### config.mk
export PLATFORM = asap7
export DESIGN_NAME = uart_cmd_parser
export DESIGN_NICKNAME = d
export VERILOG_FILES = /design/src/rtl/uart_cmd_parser.sv
export SDC_FILE = /design/constraint.sdc
export NUM_CORES = 1
export LEC_CHECK = 0
export BUFFER_PORTS_ARGS = -buffer_cell BUFx2_ASAP7_75t_R
export CORE_MARGIN = 1.5
export CORE_UTILIZATION = 50
export CORNER = BC
export CTS_CLUSTER_DIAMETER = 40
export DETAILED_ROUTE_END_ITERATION = 16
export GPL_ROUTABILITY_DRIVEN = 0
export GPL_TIMING_DRIVEN = 0
export MAX_ROUTING_LAYER = M5
export PLACE_DENSITY = 0.71
export SETUP_SLACK_MARGIN = 50.0
export SLEW_MARGIN = 20
export SYNTH_ARGS = -nofsm -noshare
export SYNTH_HDL_FRONTEND = slang
export SYNTH_SLANG_ARGS = --single-unit
### constraint.sdc
# times in ps, capacitances in fF
create_clock -name clk_i -period 720 [get_ports clk_i]
set_input_delay 144 -clock clk_i [delete_from_list [all_inputs] [get_ports clk_i]]
set_output_delay 144 -clock clk_i [all_outputs]
set_load 2 [all_outputs]
### src/rtl/uart_cmd_parser.sv
// -----------------------------------------------------------------------------
// uart_cmd_parser
//
// Front end of wishbone_master. Consumes the raw byte stream from the UART
// receiver and assembles ASCII-hex command frames:
//
//   SYNC_CHAR, 8 hex digits command, 8 hex digits address, 8 hex digits data
//
// Digits arrive MSB first. There is no terminator. A completed frame is
// committed to the registered outputs and announced with a one-cycle ready
// strobe, but only when master_ready_i allows it; otherwise the frame waits in
// PENDING. Malformed, aborted (resync or timeout) and overrun frames are
// dropped with a one-cycle error strobe. An error strobe never touches the
// output words, and ready/error are never high in the same cycle.
//
// Optional feature (macro UART_CMD_PARSER_LOWERCASE_EN):
//   defined   - 'a'..'f' are also accepted as hex digits 10..15
//   undefined - lowercase letters are non-hex and abort the frame
//
// Parameters:
//   SYNC_CHAR       frame start character
//   TIMEOUT_CYCLES  idle clocks allowed between bytes inside a frame (0 = off)
//   TIMEOUT_WIDTH   width of the inter-byte timeout counter
//
// Ports:
//   clk_i             system clock
//   rst_i             synchronous reset, active high
//   byte_available_i  one-cycle strobe, byte_i valid this cycle
//   byte_i            received character
//   master_ready_i    wishbone_master can accept a command
//   command_o         parsed command word (holds until next commit)
//   address_o         parsed address word (holds until next commit)
//   data_o            parsed data word (holds until next commit)
//   ready_o           one-cycle strobe: outputs hold a new frame
//   error_o           one-cycle strobe: a frame or byte was discarded
//   busy_o            high whenever the parser is not in IDLE
// -----------------------------------------------------------------------------
module uart_cmd_parser #(
  parameter logic [7:0]  SYNC_CHAR      = 8'h4C,
  parameter int unsigned TIMEOUT_CYCLES = 1000,
  parameter int unsigned TIMEOUT_WIDTH  = 16
) (
  input  logic        clk_i,
  input  logic        rst_i,
  input  logic        byte_available_i,
  input  logic [7:0]  byte_i,
  input  logic        master_ready_i,
  output logic [31:0] command_o,
  output logic [31:0] address_o,
  output logic [31:0] data_o,
  output logic        ready_o,
  output logic        error_o,
  output logic        busy_o
);

  localparam int unsigned WORD_W = 32;
  localparam int unsigned NIB_W  = 4;
  localparam int unsigned CNT_W  = 3;

  localparam bit                       TMO_EN   = (TIMEOUT_CYCLES != 0);
  // Value the counter holds on the last idle clock before the timeout fires.
  localparam logic [TIMEOUT_WIDTH-1:0] TMO_LAST = TIMEOUT_WIDTH'(TIMEOUT_CYCLES - 1);

  typedef enum logic [2:0] {
    S_IDLE,
    S_READ_CMD,
    S_READ_ADDR,
    S_READ_DATA,
    S_PENDING
  } state_e;

  state_e                   state_q;
  logic [CNT_W-1:0]         nib_cnt_q;
  logic [TIMEOUT_WIDTH-1:0] tmo_q;
  logic [WORD_W-1:0]        shadow_cmd_q;
  logic [WORD_W-1:0]        shadow_addr_q;
  logic [WORD_W-1:0]        shadow_data_q;
  logic [WORD_W-1:0]        command_q;
  logic [WORD_W-1:0]        address_q;
  logic [WORD_W-1:0]        data_q;
  logic                     ready_q;
  logic                     error_q;

  logic                     hex_valid_c;
  logic [NIB_W-1:0]         hex_nibble_c;

  // ASCII hex digit decode of the incoming byte.
  always_comb begin
    hex_valid_c  = 1'b0;
    hex_nibble_c = '0;
    if (byte_i >= 8'h30 && byte_i <= 8'h39) begin
      hex_valid_c  = 1'b1;
      hex_nibble_c = byte_i[3:0];
    end else if (byte_i >= 8'h41 && byte_i <= 8'h46) begin
      // 'A' = 8'h41 -> low nibble 1, plus 9 gives 10.
      hex_valid_c  = 1'b1;
      hex_nibble_c = byte_i[3:0] + 4'd9;
    end
`ifdef UART_CMD_PARSER_LOWERCASE_EN
    else if (byte_i >= 8'h61 && byte_i <= 8'h66) begin
      hex_valid_c  = 1'b1;
      hex_nibble_c = byte_i[3:0] + 4'd9;
    end
`else
    // Lowercase letters fall through as non-hex and abort the frame.
`endif
  end

  // Frame FSM, shadow assembly, commit and strobes.
  always_ff @(posedge clk_i) begin
    if (rst_i) begin
      state_q       <= S_IDLE;
      nib_cnt_q     <= '0;
      tmo_q         <= '0;
      shadow_cmd_q  <= '0;
      shadow_addr_q <= '0;
      shadow_data_q <= '0;
      command_q     <= '0;
      address_q     <= '0;
      data_q        <= '0;
      ready_q       <= 1'b0;
      error_q       <= 1'b0;
    end else begin
      ready_q <= 1'b0;
      error_q <= 1'b0;

      unique case (state_q)
        S_IDLE: begin
          tmo_q <= '0;
          if (byte_available_i && byte_i == SYNC_CHAR) begin
            state_q       <= S_READ_CMD;
            nib_cnt_q     <= '0;
            shadow_cmd_q  <= '0;
            shadow_addr_q <= '0;
            shadow_data_q <= '0;
          end
        end

        S_READ_CMD, S_READ_ADDR, S_READ_DATA: begin
          if (byte_available_i) begin
            tmo_q <= '0;
            if (hex_valid_c) begin
              nib_cnt_q <= nib_cnt_q + 3'd1;
              if (state_q == S_READ_CMD) begin
                shadow_cmd_q <= {shadow_cmd_q[WORD_W-NIB_W-1:0], hex_nibble_c};
              end else if (state_q == S_READ_ADDR) begin
                shadow_addr_q <= {shadow_addr_q[WORD_W-NIB_W-1:0], hex_nibble_c};
              end else begin
                shadow_data_q <= {shadow_data_q[WORD_W-NIB_W-1:0], hex_nibble_c};
              end

              // Eighth digit of a field: counter wraps and the field is done.
              if (nib_cnt_q == 3'd7) begin
                if (state_q == S_READ_CMD) begin
                  state_q <= S_READ_ADDR;
                end else if (state_q == S_READ_ADDR) begin
                  state_q <= S_READ_DATA;
                end else if (master_ready_i) begin
                  // Commit straight from the shadows plus the final nibble.
                  command_q <= shadow_cmd_q;
                  address_q <= shadow_addr_q;
                  data_q    <= {shadow_data_q[WORD_W-NIB_W-1:0], hex_nibble_c};
                  ready_q   <= 1'b1;
                  state_q   <= S_IDLE;
                end else begin
                  state_q <= S_PENDING;
                end
              end
            end else if (byte_i == SYNC_CHAR) begin
              // Resync: abandon the partial frame and start a new one.
              error_q       <= 1'b1;
              state_q       <= S_READ_CMD;
              nib_cnt_q     <= '0;
              shadow_cmd_q  <= '0;
              shadow_addr_q <= '0;
              shadow_data_q <= '0;
            end else begin
              error_q   <= 1'b1;
              state_q   <= S_IDLE;
              nib_cnt_q <= '0;
            end
          end else if (TMO_EN && tmo_q == TMO_LAST) begin
            error_q   <= 1'b1;
            state_q   <= S_IDLE;
            nib_cnt_q <= '0;
            tmo_q     <= '0;
          end else begin
            tmo_q <= tmo_q + TIMEOUT_WIDTH'(1);
          end
        end

        S_PENDING: begin
          tmo_q <= '0;
          // A byte arriving while a frame waits is an overrun; the byte is
          // dropped and the commit deferred so ready/error never coincide.
          if (byte_available_i) begin
            error_q <= 1'b1;
          end else if (master_ready_i) begin
            command_q <= shadow_cmd_q;
            address_q <= shadow_addr_q;
            data_q    <= shadow_data_q;
            ready_q   <= 1'b1;
            state_q   <= S_IDLE;
          end
        end

        default: begin
          state_q   <= S_IDLE;
          nib_cnt_q <= '0;
          tmo_q     <= '0;
        end
      endcase
    end
  end

  assign command_o = command_q;
  assign address_o = address_q;
  assign data_o    = data_q;
  assign ready_o   = ready_q;
  assign error_o   = error_q;
  // Decoded straight from the state register.
  assign busy_o    = (state_q != S_IDLE);

endmodule

==> impl_metrics.toml <==
[placed_design]
pre_cts_ws_ps = 337.6
io_buffers = 108
placedInstanceArea_um2 = 150.4
dp_hpwl_um = 2039

[floorplan]
initial_core_util_pct = 50.75
core_region_area_um2 = 273.9
row_count = 61
die_x_um = 19.67
die-height_um = 19.67
ios = 111
dieArea_um2 = 387.0

[detailed_routing]
wl_per_cell_um = 2.041
wl_um = 2766
drt_iter0_drc = 202
drt-vias-per-instance = 7.149
drc = 0
num_vias = 9687
final_antenna_net_count = 0
first_pass_iters = 4

[sta]
drv_slew = 0
setup_ws_ps = 396.8
fin_tns_setup_ps = 0
finalCritPeriodShare_pct = 44.88
finClkSkew_ps = 6.590
clock.fmax_ghz = 3.094
rsz0062_at_grt = "false"
relSlewSlack_pct = 81.67
post-route-min-period_ps = 323.2
final_hold_viol_count = 0
tightestPinTransition_ps = 58.66
setup_violations = 0

[clock_network]
cts.sinks = 216
cts-root-buf = "BUFx4"
cts_setup_buffers = 0
cts_tree = "built"
htree_num_levels = 1
cts_resized = 0
cts_buffers = 25
clkTransAtPathRegs_ps = 13
clock_latency_ps = 73
cts_hold_buf = 0
cts_buffer_depth = 3

[global_route]
grt_pass1_vias = 8778
use_m2_pct = 21.05
grt_pass1_wl_um = 4350
use_m4_pct = 2.068
grt-busiest-layer = "M2"
track_usage_pct = 10.90
m3_usage_pct = 16.11
grt_overflow = 0
grt_max_degree = 14

[yosys]
synth_area_leader_cell = "DFFHQNx1"
avgSynthCellArea_um2 = 0.1288
synth-async-reset-ratio_pct = 0
synth_cell_types = 33
synth_warnings = 1
syn-cell-area_um2 = 139.0
synthFlopType = "DFFHQNx1"
synthDominantCellAreaShare_pct = 45.31
synth_area_leaders = "DFFHQNx1 45%, OA211x2 8.6%, NAND2x1 7.4%"
syn_inst = 1079
ys_ff_latch = 216
ys_seq_area_share_pct = 45.31
synth_nets = 1091

[critical_path]
path_class = "register to output port"
cp_num_buf_inv = 1
endpoint_kind = "output port"
arrival_ps = 179
worstPathRequired_ps = 576
cp_max_fo = 6
path_delay_family = "flip-flops"
critPathMaxStageDelay_ps = 47
worstSetupStartpointType = "register"
slowest_stage = "DFFHQNx1"
worstPathCellList = "AND2x2, NAND2x1, BUFx2"

[worst_hold_path]
hp-class = "register to register"

[pwr]
total_power_mw = 1.059
power_leakage_nw = 109.1
power_density_mw_per_mm2 = 6728
ir_worst_vdd_mv = 3.616

[final_layout]
antennaDiodeCount = 0
final_common_cell = "DFFHQNx1"
fin_area_um2 = 157.4
final_nets = 1226
areaGrowthSynthToFinish_pct = 13.21
layout_common_cells = "216 x DFFHQNx1, 184 x BUFx2, 132 x INVx1, 118 x NAND2x1, 103 x OA211x2"
drive_gt1_share_pct = 37.15

[status]
outcome = "finished, final reports clean"

[run]
cap_violations = 0
[routing by layer]
metal  routed length (um)  vias to the layer above  part of all wire, %
M3                   1246                      503                   45
M2                   1208                     5206                   44
M7                      0                        -                    0
M4                    232                       89                  8.4
M1                      -                     3889                    -
M5                     79                        0                  2.9
M6                      0                        0                    0
[power by group]
group          internal, mW  switching, mW  total (mW)  leakage [nW]
sequential            0.482        0.00532       0.487          35.6
combinational        0.0664          0.104       0.170          67.6
clock                 0.236          0.165       0.401          5.86
total                 0.785          0.274        1.06           109
[state kept, by name, indices dropped and copies added, names as in the netlist]
name and cells:
tmo_q 16, command_o 32, error_o 1, nib_cnt_q 3, address_o 32, shadow_addr_q 32
shadow_data_q 32, ready_o 1, data_o 32, state_q 3, shadow_cmd_q 32
[cells in the mapped netlist, drive strengths merged (5+ instances only)]
cell type	n
AND2	47
AND3	81
AND4	5
AO21	76
AO32	32
BUF	81
DFFHQN	216
INV	132
NAND2	118
NOR2	88
OA21	32
OA211	103
OAI21	7
OR2	12
OR3	15
XOR2	5
[stage by stage]
stage,util (%),cells,hold slack (ps)
6_report,57.45,1355,40.84
5_1_grt,57.45,1355,43.54
4_1_cts,57.45,1355,40.89
3_5_place_dp,54.92,1309,40.27
3_3_place_gp,54.92,1309,40.36
2_1_floorplan,-,1079,38.94
[final cells by class]
cell class	instances	area (um2)
plain buffers	81	6.357
clock buffers	45	6.809
clock inverters	1	0.1166
fillers	1503	116.6
inverters	132	5.774
multi-input cells	650	63.89
flip-flops and latches	216	62.99
well taps	122	3.558
repair buffers	108	7.873
[final timing paths]
check               start            end  slack (ps)  cells after the start
max            state_q[0]         busy_o         397                      3
min          nib_cnt_q[2]   nib_cnt_q[2]          41                      1
max reg2reg    state_q[2]  address_o[22]         454                      9
min reg2reg  nib_cnt_q[2]   nib_cnt_q[2]          41                      1
[cell families after synthesis]
kind of cell | after synthesis | share of synthesized area, %
and+or+nand+nor | 378 | 24.19
AOI/OAI and AO/OA | 266 | 21.08
DFF | 216 | 45.31
buffers and inverters | 213 | 8.727
xor gates and xnor gates | 6 | 0.6923
[worst register-to-register path, delay by kind of cell (launching register included)]
kind / cells / stage delay (ps)
buffers and inverters: 4 / 108
AO/OA/AOI/OAI: 3 / 74
AND/OR/NAND/NOR: 2 / 41
flip-flops: 1 / 35
Power figures use the tool's default switching activity.
